$ cat src/rtl/ccpu_io_pkg.sv
// Shared I/O definitions for the CPU-side peripheral bridges: LCD address map,
// bus-cycle state encoding and default HD44780 timing.
package ccpu_io_pkg;

  localparam logic [7:0] LCD_PAGE     = 8'hFF;
  localparam logic [2:0] LCD_OFF_CMD  = 3'd2;
  localparam logic [2:0] LCD_OFF_DATA = 3'd3;

  localparam int T_AS_DEF = 1;
  localparam int T_PW_DEF = 4;
  localparam int T_AH_DEF = 1;

  typedef enum logic [2:0] {
    S_IDLE  = 3'd0,
    S_SETUP = 3'd1,
    S_PULSE = 3'd2,
    S_HOLD  = 3'd3,
    S_DONE  = 3'd4
  } lcd_state_e;

  // Command (offset 2) and data (offset 3) share a[2:1]; a[0] later picks RS.
  function automatic logic is_lcd_addr(input logic [15:0] addr);
    return (addr[15:8] == LCD_PAGE) && (addr[2:1] == LCD_OFF_CMD[2:1]);
  endfunction

endpackage

$ cat src/rtl/io_cycle_timer.sv
// Loadable 4-bit down-counter that times the phases of one I/O bus cycle.
module io_cycle_timer (
  input  logic       clk,
  input  logic       rst,
  input  logic       load_i,
  input  logic [3:0] load_val_i,
  output logic       zero_o
);

  logic [3:0] count_q;
  logic [3:0] count_d;

  // Load has priority; otherwise count down and park at zero.
  always_comb begin
    count_d = count_q;
    if (load_i) begin
      count_d = load_val_i;
    end else if (count_q != 4'd0) begin
      count_d = count_q - 4'd1;
    end else begin
      count_d = count_q;
    end
  end

  // Counter register.
  always_ff @(posedge clk) begin
    if (rst) begin
      count_q <= 4'd0;
    end else begin
      count_q <= count_d;
    end
  end

  assign zero_o = (count_q == 4'd0);

endmodule

$ cat src/rtl/lcd_bus_ctrl.sv
// Bridges CPU accesses at 0xFF02/0xFF03 onto an HD44780 bus, stretching the CPU
// cycle with n_rdy until the full setup/enable/hold sequence has completed.
module lcd_bus_ctrl
  import ccpu_io_pkg::*;
#(
  parameter int T_AS = T_AS_DEF,
  parameter int T_PW = T_PW_DEF,
  parameter int T_AH = T_AH_DEF
) (
  input  logic        clk,
  input  logic        rst,
  input  logic [15:0] a,
  input  logic        n_oe,
  input  logic        n_we,
  input  logic [7:0]  d_in,
  output logic [7:0]  d_out,
  output logic        d_out_oe,
  output logic        n_rdy,
  output logic        lcd_e,
  output logic        lcd_rs,
  output logic        lcd_rw,
  output logic [7:0]  lcd_d_out,
  output logic        lcd_d_oe,
  input  logic [7:0]  lcd_d_in
);

  // The timer holds "remaining cycles - 1", so a phase ends on the zero flag.
  localparam logic [3:0] AS_LD = 4'(T_AS - 1);
  localparam logic [3:0] PW_LD = 4'(T_PW - 1);
  localparam logic [3:0] AH_LD = 4'(T_AH - 1);

  lcd_state_e state_q, state_d;
  logic       rs_q, rs_d;
  logic       rw_q, rw_d;
  logic [7:0] wdata_q, wdata_d;
  logic [7:0] rdata_q, rdata_d;
  logic       lcd_e_q, lcd_d_oe_q;
  logic       access, wr_req;
  logic       tmr_load, tmr_zero;
  logic [3:0] tmr_val;

  assign access = is_lcd_addr(a) && (!n_oe || !n_we);
  assign wr_req = !n_we;

  io_cycle_timer u_timer (
    .clk        (clk),
    .rst        (rst),
    .load_i     (tmr_load),
    .load_val_i (tmr_val),
    .zero_o     (tmr_zero)
  );

  // Next-state logic; request fields are captured only when leaving IDLE.
  always_comb begin
    state_d  = state_q;
    rs_d     = rs_q;
    rw_d     = rw_q;
    wdata_d  = wdata_q;
    rdata_d  = rdata_q;
    tmr_load = 1'b0;
    tmr_val  = 4'd0;
    case (state_q)
      S_IDLE: begin
        if (access) begin
          rs_d     = a[0];
          rw_d     = ~wr_req;
          wdata_d  = d_in;
          tmr_load = 1'b1;
          if (T_AS != 0) begin
            state_d = S_SETUP;
            tmr_val = AS_LD;
          end else begin
            state_d = S_PULSE;
            tmr_val = PW_LD;
          end
        end else begin
          state_d = S_IDLE;
        end
      end
      S_SETUP: begin
        if (tmr_zero) begin
          state_d  = S_PULSE;
          tmr_load = 1'b1;
          tmr_val  = PW_LD;
        end else begin
          state_d = S_SETUP;
        end
      end
      S_PULSE: begin
        if (tmr_zero) begin
          if (rw_q) begin
            rdata_d = lcd_d_in;
          end else begin
            rdata_d = rdata_q;
          end
          if (T_AH != 0) begin
            state_d  = S_HOLD;
            tmr_load = 1'b1;
            tmr_val  = AH_LD;
          end else begin
            state_d = S_DONE;
          end
        end else begin
          state_d = S_PULSE;
        end
      end
      S_HOLD: begin
        if (tmr_zero) begin
          state_d = S_DONE;
        end else begin
          state_d = S_HOLD;
        end
      end
      S_DONE: begin
        if (!access) begin
          state_d = S_IDLE;
        end else begin
          state_d = S_DONE;
        end
      end
      default: state_d = S_IDLE;
    endcase
  end

  // State, latched request and registered LCD strobes.
  always_ff @(posedge clk) begin
    if (rst) begin
      state_q    <= S_IDLE;
      rs_q       <= 1'b0;
      rw_q       <= 1'b1;
      wdata_q    <= 8'h00;
      rdata_q    <= 8'h00;
      lcd_e_q    <= 1'b0;
      lcd_d_oe_q <= 1'b0;
    end else begin
      state_q    <= state_d;
      rs_q       <= rs_d;
      rw_q       <= rw_d;
      wdata_q    <= wdata_d;
      rdata_q    <= rdata_d;
      lcd_e_q    <= (state_d == S_PULSE);
      lcd_d_oe_q <= !rw_d && (state_d inside {S_SETUP, S_PULSE, S_HOLD});
    end
  end

  assign lcd_e     = lcd_e_q;
  assign lcd_rs    = rs_q;
  assign lcd_rw    = rw_q;
  assign lcd_d_out = wdata_q;
  assign lcd_d_oe  = lcd_d_oe_q;
  assign d_out     = rdata_q;
  assign d_out_oe  = (state_q == S_DONE) && rw_q && !n_oe;
  assign n_rdy     = !rst && access && (state_q != S_DONE);

endmodule

$ cat config.mk
export PLATFORM = ihp-sg13g2
export DESIGN_NAME = lcd_bus_ctrl
export DESIGN_NICKNAME = d
export VERILOG_FILES = /design/src/rtl/ccpu_io_pkg.sv /design/src/rtl/io_cycle_timer.sv /design/src/rtl/lcd_bus_ctrl.sv
export SDC_FILE = /design/constraint.sdc
export NUM_CORES = 1
export LEC_CHECK = 0
export BUFFER_PORTS_ARGS = -buffer_cell sg13g2_buf_2
export CAP_MARGIN = 20
export CORE_UTILIZATION = 50
export DETAILED_ROUTE_END_ITERATION = 6
export PLACE_DENSITY = 0.89
export SYNTH_ARGS = -nofsm -noshare
export SYNTH_HDL_FRONTEND = slang
export SYNTH_SLANG_ARGS = --single-unit
$ cat constraint.sdc
create_clock -name clk -period 2.2 [get_ports clk]
set_clock_uncertainty 0.05 [all_clocks]
set_input_delay 0 -clock clk [delete_from_list [all_inputs] [get_ports clk]]
set_output_delay 0 -clock clk [all_outputs]
set_load 0.01 [all_outputs]
==> flow_metrics.env, run 1 <==
export IMPL_grt_max_degree=9
export IMPL_rows=17
export IMPL_min_period_ps=1630
export IMPL_worstPathArrival_ps=1680
export IMPL_antenna_found_initial=0
export IMPL_cts_buffer_depth=2
export IMPL_dpl_hpwl_um=4290
export IMPL_metal4_usage=0
export IMPL_vias=1266
export IMPL_top_usage_layer="Metal2"
export IMPL_netlist_cell_type_count=28
export IMPL_totalNegativeSetupSlack_ps=0
export IMPL_finalHoldViolations=0
export IMPL_end_kind="flip-flop"
export IMPL_grt_use_metal2=0.217
export IMPL_synthCells=133
export IMPL_nWellTaps=0
export IMPL_critPathLaunchType="flip-flop"
export IMPL_fin_crit_sh=0.740
export IMPL_power_leakage_uw=0.0878
export IMPL_drv_fanout=0
export IMPL_yosysWarnings=1
export IMPL_cp_slowest_cell="dlygate4sd3_1"
export IMPL_wire_per_inst_um=23.2
export IMPL_setup_viol=0
export IMPL_synth_area_leaders="dfrbpq_1, mux2_1, a21oi_1"
export IMPL_crit_required_ps=2250
export IMPL_cts_buffers=5
export IMPL_grt_use_total=0.0737
export IMPL_fmax_mhz=614
export IMPL_yosysTopAreaCellShare=0.549
export IMPL_crit_family="buffers and inverters"
export IMPL_syn_to_final_growth_pct=41.3
export IMPL_die_w_um=104
export IMPL_final_nets=272
export IMPL_drt_total_wl_um=5450
export IMPL_via_per_inst=5.39
export IMPL_cts_sinks=27
export IMPL_grt_pass1_vias=1269
export IMPL_crit_chain="or2_1 -> nor4_2 -> buf_1 -> nand3_1 -> a21oi_1 -> dlygate4sd3_1"
export IMPL_io_pins=58
export IMPL_crit_path_max_fanout=8
export IMPL_holdCritPathClass="input port to flip-flop"
export IMPL_portBuffers=52
export IMPL_die_h_um=104
export IMPL_syn_cell_area_um2=2410
export IMPL_start_util=0.542
export IMPL_worstSetupPathType="flip-flop to flip-flop"
export IMPL_cpPeakStageDelay_ps=370
export IMPL_drt_pass1_iterations=4
export IMPL_powerDensity_nw_per_um2=261
export IMPL_drc=0
export IMPL_synth_area_leader_cell="dfrbpq_1"
export IMPL_place_gp_congestion=0.529
export IMPL_htreeDepth=2
export IMPL_ys_flop_type="dfrbpq_1"
export IMPL_synth_seq_area_share=0.549
export IMPL_slew_viol_final=0
export IMPL_outcome="completed"
export IMPL_core_area_um2=4440
export IMPL_overflow=0
export IMPL_drt_iter0_drc=85
export IMPL_max_cap_violations=0
export IMPL_cts_tree="built"
export IMPL_clkLatencyLatePin_ps=210
export IMPL_avgSynthCellArea_um2=18.1
export IMPL_slew_headroom=0.876
export IMPL_antenna_cells=0
export IMPL_use_metal3=0.0942
export IMPL_rsz0062_at_grt="false"
export IMPL_ctsResizeCount=0
export IMPL_worst_slew_pin_transition_ps=311
export IMPL_grt_first_pass_wirelength_um=8610
export IMPL_hold_slack_ps=16.6
export IMPL_synth_seq_cells=27
export IMPL_clockRootBuffer="buf_2"
export IMPL_worst_ir_drop_vdd_mv=2.07
export IMPL_ant_nets=0
export IMPL_reg2reg_slack_ps=570
export IMPL_worst_path_buf_inv=2
export IMPL_clkTransAtPathRegs_ps=80
export IMPL_drive_above_1_share=0.260
export IMPL_dieArea_um2=10900
repair_timing:
item                                   in CTS  in global routing
setup buffers                               0                  0
hold buffers                               14                  4
endpoints found under the hold margin      17                  4
state kept, by name, indices dropped and copies added (netlist names):
register	cells
lcd_e	1
u_timer.count_q	4
lcd_rw	1
d_out	8
state_q	3
lcd_rs	1
lcd_d_out	8
lcd_d_oe	1
report_power, final:
group / switching [uW] / internal (uW)
clock: 96.2 / 47.1
sequential: 4.11 / 662
combinational: 34.7 / 44.4
total: 135 / 753
cell type report:
class | instances | area (um^2)
Tie cell | 27 | 196
Inverter | 5 | 27.2
Fill cell | 194 | 1040
Sequential cell | 27 | 1320
Multi-Input combinational cell | 92 | 982
Clock buffer | 5 | 45.4
Clock inverter | 1 | 5.44
Timing Repair Buffer | 78 | 824
routing by layer:
layer | wire length [um] | up-vias
Metal1 | - | 673
Metal2 | 3310 | 559
Metal3 | 1980 | 34
Metal4 | 159 | 0
Metal5 | 0 | -
worst min-delay path: cells and delay by family:
kind	cells	cell delay, ps
and+or+nand+nor	1	80
muxes	1	110
buffers and inverters	1	60
kinds of logic after synthesis:
group,count (synthesis),synth area share
buffers and inverters,13,0.0399
flip-flops,27,0.549
XOR/XNOR,2,0.0121
other,1,0.00301
multiplexers,9,0.0686
AO/OA/AOI/OAI,30,0.118
AND/OR/NAND/NOR,51,0.209
path summary, 6_finish.rpt:
path	start	to	cells after the start
min reg2reg	u_timer.count_q[0]	u_timer.count_q[0]	1
min	lcd_d_in[0]	d_out[0]	3
max	state_q[1]	lcd_d_out[7]	6
max reg2reg	state_q[1]	lcd_d_out[7]	6
Yosys cell counts, types with 3 or more instances:
library cell,number
mux2_1,8
nand4_1,5
buf_1,5
dfrbpq_1,27
o21ai_1,12
nor4_1,3
and2_1,10
nor2_1,4
a21oi_1,15
inv_1,5
nor3_1,6
nand3_1,11
nor2b_1,4
cell usage in the layout (no fill, tap or decap), types with 2 or more instances in the layout:
cell / netlist / routed
inv_1: 5 / 6
tiehi: 1 / 27
dfrbpq_1: 27 / 27
dlygate4sd3_1: 0 / 18
o21ai_1: 12 / 12
nor3_1: 6 / 6
buf_1: 5 / 8
a21oi_1: 15 / 15
nand4_1: 5 / 5
nor2_1: 4 / 4
nor4_2: 2 / 2
nor4_1: 3 / 3
buf_2: 2 / 57
nand3_1: 11 / 11
and2_1: 10 / 10
nor2b_1: 4 / 4
xnor2_1: 2 / 2
mux2_1: 8 / 8
metrics by stage:
| stage | cells | instance area (um^2) | util | setup WS [ps] | total power (uW) |
|---|---|---|---|---|---|
| 6_report | 235 | 3400 | 0.766 | 571 | 888 |
| 2_1_floorplan | 159 | 2600 | - | 1090 | 712 |
| 5_1_grt | 235 | 3400 | 0.766 | 475 | 916 |
| 4_1_cts | 231 | 3340 | 0.751 | 597 | 885 |
| 3_3_place_gp | 211 | 3060 | 0.688 | 883 | 736 |
| 3_5_place_dp | 211 | 3060 | 0.688 | 847 | 739 |
(Power assumes the default switching activity.)
==> inputs of run 2 (changes only) <==
CORE_UTILIZATION = 49   (was 50)
PLACE_DENSITY = 0.88   (was 0.89)
clock period = 1.7 ns   (was 2.2 ns; I/O delays follow)
==> run 2 against run 1 <==
Against the previous run: register-to-register slack got worse by 450 ps; first-iteration DRC count fell by 28%; count of clock-buffer cells in the layout did not move; global-route usage fell by 0.71 points; final area fell by 2.0%; sequential share of layout area rose by 0.78 points; fmax rose by 3.1%; power rose by 34%; die area rose by 1.3%; non-clock buffer count fell by 3; sequential power rose by 30%; hold slack got worse by 7.3 ps; critical path type unchanged; largest cell class unchanged; highest routed layer unchanged.
==> flow_metrics.env, run 2 (same netlist as run 1, synthesis figures left out) <==
export IMPL_p_comb_frac=0.077
export IMPL_max_cap_violations=0
export IMPL_holdPathEnd="lcd_d_oe"
export IMPL_die_w_um=105
export IMPL_final_nets=269
export IMPL_clkLatencyLatePin_ps=190
export IMPL_finalHoldViolations=0
export IMPL_clkTransAtPathRegs_ps=50
export IMPL_rsz0062_at_grt="false"
export IMPL_power_leakage_uw=0.107
export IMPL_fmax_mhz=633
export IMPL_die_h_um=105
export IMPL_ctsResizeCount=0
export IMPL_grt_use_total=0.0666
export IMPL_drive_above_1_share=0.263
export IMPL_cts_buffer_depth=2
export IMPL_end_kind="flip-flop"
export IMPL_outcome="completed"
export IMPL_drt_total_wl_um=4950
export IMPL_drc=0
export IMPL_drv_fanout=0
export IMPL_overflow=0
export IMPL_crit_path_max_fanout=7
export IMPL_wire_per_inst_um=21.3
export IMPL_core_area_um2=4740
export IMPL_cts_buffers=5
export IMPL_r2r_end="lcd_rs"
export IMPL_slew_headroom=0.894
export IMPL_pwr_share_seq=0.727
export IMPL_drt_pass1_iterations=4
export IMPL_min_period_ps=1580
export IMPL_reg2reg_depth=6
export IMPL_regToRegStartpoint="state_q[1]"
export IMPL_io_pins=58
export IMPL_fill_cells=230
export IMPL_place_gp_congestion=0.581
export IMPL_syn_to_final_growth_pct=38.5
export IMPL_grt_first_pass_wirelength_um=8090
export IMPL_cellInternalPower_uw=1020
export IMPL_via_per_inst=5.25
export IMPL_cpPeakStageDelay_ps=380
export IMPL_worstSetupPathType="flip-flop to flip-flop"
export IMPL_worst_ir_drop_vdd_mv=3.64
export IMPL_hold_slack_ps=9.21
export IMPL_clockRootBuffer="buf_4"
export IMPL_totalNegativeSetupSlack_ps=0
export IMPL_critPathLaunchType="flip-flop"
export IMPL_hold_path_depth=3
export IMPL_vias=1218
export IMPL_crit_chain="or2_1 -> or4_1 -> buf_1 -> o21ai_1 -> a21oi_1 -> dlygate4sd3_1"
export IMPL_nWellTaps=0
export IMPL_cts_tree="built"
export IMPL_grt_pass1_vias=1285
export IMPL_min_from="n_we"
export IMPL_worst_slew_pin_transition_ps=266
export IMPL_setup_viol=0
export IMPL_start_util=0.508
export IMPL_cts_sinks=27
export IMPL_cp_slowest_cell="dlygate4sd3_1"
export IMPL_grt_max_degree=9
export IMPL_drt_iter0_drc=61
export IMPL_htreeDepth=2
export IMPL_powerDensity_nw_per_um2=358
export IMPL_layout_commonest_cell="buf_2"
export IMPL_ant_nets=0
export IMPL_fin_crit_sh=0.929
export IMPL_crit_required_ps=1720
export IMPL_layout_common_cells="buf_2, dfrbpq_1, tiehi"
export IMPL_p_clk_frac=0.196
export IMPL_portBuffers=52
export IMPL_reg2reg_slack_ps=120
export IMPL_dpl_hpwl_um=3830
export IMPL_worstPathArrival_ps=1600
export IMPL_slew_viol_final=0
export IMPL_p_switching_uw=170
export IMPL_rows=18
export IMPL_antenna_cells=0
export IMPL_holdCritPathClass="input port to flip-flop"
export IMPL_swShare=0.143
export IMPL_dieArea_um2=11000
export IMPL_antenna_found_initial=0
## run 2: worst max-delay path, delay by kind of cell (launching register included)
kind                   cells  cell delay [ps]
AND/OR/NAND/NOR            2              450
AO/OA/AOI/OAI              2              200
flip-flops                 1              240
buffers and inverters      2              530
## run 2: per-stage QoR
stage | area, um^2 | instances | power [uW] | setup WS [ps] | utilization
2_1_floorplan | 2600 | 159 | 922 | 595 | -
3_3_place_gp | 3060 | 212 | 955 | 460 | 0.647
3_5_place_dp | 3060 | 212 | 957 | 415 | 0.647
4_1_cts | 3310 | 228 | 1200 | 90.5 | 0.698
5_1_grt | 3330 | 232 | 1230 | 22.4 | 0.704
6_report | 3330 | 232 | 1190 | 120 | 0.704
## run 2: area by class of cell
cell class | count | area (um^2) | area share
repair buffers | 75 | 729 | 0.219
tie cells | 27 | 196 | 0.0588
clock buffers | 5 | 72.6 | 0.0218
clock inverters | 1 | 5.44 | 0.00163
flip-flops and latches | 27 | 1320 | 0.397
multi-input cells | 92 | 982 | 0.294
inverters | 5 | 27.2 | 0.00816
## run 2: routing by layer
metal	vias up	GRT usage	routed length, um
Metal1	667	-	-
Metal5	-	0	0
Metal4	0	0	92
Metal3	25	0.0992	2050
Metal2	526	0.177	2810
## run 2: how the worst max path moves through the flow
stage                             from           end  slack [ps]  depth (start not counted)
floorplan           u_timer.count_q[0]      d_out[0]         590                          5
global placement            state_q[1]  lcd_d_out[4]         460                          5
detailed placement          state_q[1]  lcd_d_out[5]         420                          5
CTS                         state_q[1]        lcd_rs          90                          6
global route                state_q[1]        lcd_rs          20                          6
finish                      state_q[1]        lcd_rs         120                          6
## run 2: what timing repair did
action                     4_1_cts  5_1_grt
hold buffers                    10        0
setup endpoints to repair        0        1
setup buffers                    0        4
hold endpoints to repair        11        0
## run 2: power groups by stage
stage | logic [uW] | clock network, uW | registers (uW)
final | 92.3 | 233 | 867
after global routing | 102 | 265 | 866
after CTS | 90.1 | 241 | 867
after detailed placement | 77.3 | 0 | 879
after global placement | 75.9 | 0 | 879
after floorplan | 42.9 | 0 | 879
==> inputs of run 3 (changes only) <==
ABC_AREA = 1   (was default)
==> run 3 against run 2 <==
Against the previous run: global-route usage grew 0.59 points; die area shrank 0.35%; count of clock-buffer cells in the layout is the same; clock power grew 3%; utilization grew 1.7 points; flip-flop and latch count is the same; synthesized cell count grew 14%; largest power group unchanged; critical path type unchanged; area after synthesis shrank 0.53%; largest cell class unchanged; non-clock buffer count grew 4; register-to-register slack gained 60 ps; first-iteration DRC count grew 95%; critical endpoint is now lcd_d_out[4].
==> flow_metrics.env, run 3 <==
export IMPL_hold_path_depth=3
export IMPL_wl_metal2_um=3510
export IMPL_clockRootBuffer="buf_4"
export IMPL_min_from="n_we"
export IMPL_outcome="completed"
export IMPL_powerDensity_nw_per_um2=362
export IMPL_synthCells=152
export IMPL_drv_fanout=0
export IMPL_htreeDepth=2
export IMPL_slew_viol_final=0
export IMPL_drt_iter0_drc=119
export IMPL_vias=1375
export IMPL_via_per_inst=5.37
export IMPL_cpPeakStageDelay_ps=370
export IMPL_critPathLaunchType="flip-flop"
export IMPL_drc=0
export IMPL_final_area_um2=3420
export IMPL_start_util=0.506
export IMPL_slew_headroom=0.906
export IMPL_io_pins=58
export IMPL_dieArea_um2=11000
export IMPL_r2r_end="lcd_d_out[4]"
export IMPL_layout_commonest_cell="buf_2"
export IMPL_clkLatencyLatePin_ps=190
export IMPL_synth_area_leaders="dfrbpq_1, a21oi_1, nor2_1"
export IMPL_post_cts_setup_buffers=0
export IMPL_dpl_cell_area_um2=3040
export IMPL_worst_ir_drop_vdd_mv=3.13
export IMPL_drt_total_wl_um=5610
export IMPL_final_nets=293
export IMPL_finalHoldViolations=0
export IMPL_grt_max_degree=9
export IMPL_crit_chain="nor3_2 -> nand2_2 -> buf_1 -> buf_1 -> nor2_1 -> nor3_1 -> dlygate4sd3_1"
export IMPL_p_clk_frac=0.195
export IMPL_layout_common_cells="buf_2, dfrbpq_1, tiehi"
export IMPL_clkTransAtPathRegs_ps=50
export IMPL_ys_flop_type="dfrbpq_1"
export IMPL_nWellTaps=0
export IMPL_synth_most_common_cell="dfrbpq_1"
export IMPL_max_cap_violations=0
export IMPL_route_metal4_wl_um=258
export IMPL_dpl_hpwl_um=3900
export IMPL_power_total_uw=1240
export IMPL_worstPathArrival_ps=1550
export IMPL_antenna_found_initial=0
export IMPL_crit_path_max_fanout=6
export IMPL_netlist_cell_type_count=25
export IMPL_rows=18
export IMPL_fmax_mhz=656
export IMPL_cts_sinks=27
export IMPL_place_gp_congestion=0.451
export IMPL_placed_cells=232
export IMPL_holdPathEnd="lcd_rw"
export IMPL_grt_use_total=0.0724
export IMPL_drive_above_1_share=0.262
export IMPL_overflow=0
export IMPL_avgSynthCellArea_um2=15.8
export IMPL_ant_nets=0
export IMPL_crit_top_cell="buf_1"
export IMPL_setup_viol=0
export IMPL_worstSetupPathType="flip-flop to flip-flop"
export IMPL_synthTopCellsByCount="dfrbpq_1, a21oi_1, nor2_1"
export IMPL_drt_pass1_iterations=4
export IMPL_cts_buffers=5
export IMPL_fin_crit_sh=0.896
export IMPL_wire_per_inst_um=21.9
export IMPL_power_leakage_uw=0.107
export IMPL_die_w_um=105
export IMPL_grt_pass1_vias=1275
export IMPL_cts_tree="built"
export IMPL_yosysTopAreaCellShare=0.552
export IMPL_totalNegativeSetupSlack_ps=0
export IMPL_syn_cell_area_um2=2400
export IMPL_fin_cells=256
export IMPL_yosysWarnings=1
export IMPL_worst_slew_pin_transition_ps=237
export IMPL_p_switching_uw=199
export IMPL_reg2reg_slack_ps=180
export IMPL_synth_seq_cells=27
export IMPL_core_area_um2=4740
export IMPL_holdCritPathClass="input port to flip-flop"
export IMPL_swShare=0.161
export IMPL_syn_to_final_growth_pct=42.7
export IMPL_rsz0062_at_grt="false"
export IMPL_portBuffers=52
export IMPL_pwr_share_seq=0.707
export IMPL_route_metal3_wl_um=1840
export IMPL_synth_area_leader_cell="dfrbpq_1"
export IMPL_cp_slowest_cell="dlygate4sd3_1"
export IMPL_grt_first_pass_wirelength_um=8590
export IMPL_p_comb_frac=0.098
export IMPL_cts_buffer_depth=2
export IMPL_antenna_cells=0
export IMPL_synth_seq_area_share=0.552
export IMPL_end_kind="flip-flop"
export IMPL_min_period_ps=1520
export IMPL_cellInternalPower_uw=1040
export IMPL_reg2reg_depth=7
export IMPL_die_h_um=105
export IMPL_crit_required_ps=1730
export IMPL_regToRegStartpoint="state_q[1]"
==> run 3: cell types whose count changed after synthesis, moves of 3 or more <==
cell,change
o21ai_1,-4
mux2_1,-8
nor2b_1,-3
nor2_1,+15
inv_1,+9
nand4_1,-3
a21oi_1,+4
and2_1,-8
nor3_1,+8
inv_2,+3
nand2_1,+14
==> run 3: metal layers <==
layer   vias up  track usage  share of wire
Metal5        -            0              0
Metal3       54       0.0842           0.33
Metal4        0            0          0.046
Metal1      702            -              -
Metal2      619        0.224           0.63
==> run 3: layout make-up <==
| class | instances | area, um^2 |
|---|---|---|
| tie cells | 27 | 196 |
| multi-input cells | 100 | 891 |
| repair buffers | 79 | 831 |
| clock buffers | 5 | 72.6 |
| inverters | 17 | 98.0 |
| clock inverters | 1 | 5.44 |
| flip-flops and latches | 27 | 1320 |
| fillers | 217 | 1320 |
==> run 3: power by group through the flow <==
stage               logic (uW)  clock network (uW)  registers (uW)
floorplan                 53.3                   0             883
global placement          85.9                   0             884
detailed placement        89.2                   0             886
CTS                        114                 245             873
global route               132                 268             872
finish                     122                 241             874
==> run 3: cells by family (layout without fill, tap and decap cells) <==
family                 Yosys count  count (layout)  share of synthesized area
flip-flops                      27              27                      0.552
buffers and inverters           24             102                     0.0758
other                            1              27                    0.00303
AND/OR/NAND/NOR                 72              72                      0.261
XOR/XNOR                         1               1                    0.00606
AO/OA/AOI/OAI                   27              27                      0.102
==> run 3: worst max-delay path by stage <==
stage / slack [ps] / startpoint / depth (start not counted) / endpoint
global placement: 510 / u_timer.count_q[0] / 7 / d_out[1]
detailed placement: 460 / u_timer.count_q[0] / 7 / d_out[1]
CTS: 100 / state_q[1] / 7 / lcd_d_out[4]
global route: 40 / state_q[1] / 7 / lcd_d_out[4]
floorplan: 770 / u_timer.count_q[0] / 8 / d_out[5]
finish: 180 / state_q[1] / 7 / lcd_d_out[4]
==> run 3: worst max-delay path, delay by kind of cell, from the launching register on <==
| kind | cells | cell delay [ps] |
|---|---|---|
| flip-flops | 1 | 230 |
| AND/OR/NAND/NOR | 4 | 470 |
| buffers and inverters | 3 | 670 |
==> run 3: through the flow <==
| stage | hold WS, ps | setup slack [ps] | utilization |
|---|---|---|---|
| final | 23.5 | 177 | 0.721 |
| after global placement | 121 | 509 | 0.641 |
| after global routing | 33.0 | 44.8 | 0.721 |
| after CTS | 18.7 | 102 | 0.720 |
| after detailed placement | 120 | 464 | 0.641 |
| after floorplan | -12.4 | 775 | - |
==> run 3: what timing repair did <==
item / in CTS / in global routing
endpoints found under the setup margin: 0 / 1
gates resized for setup: 0 / 1
hold buffers: 18 / 0
endpoints found under the hold margin: 17 / 0
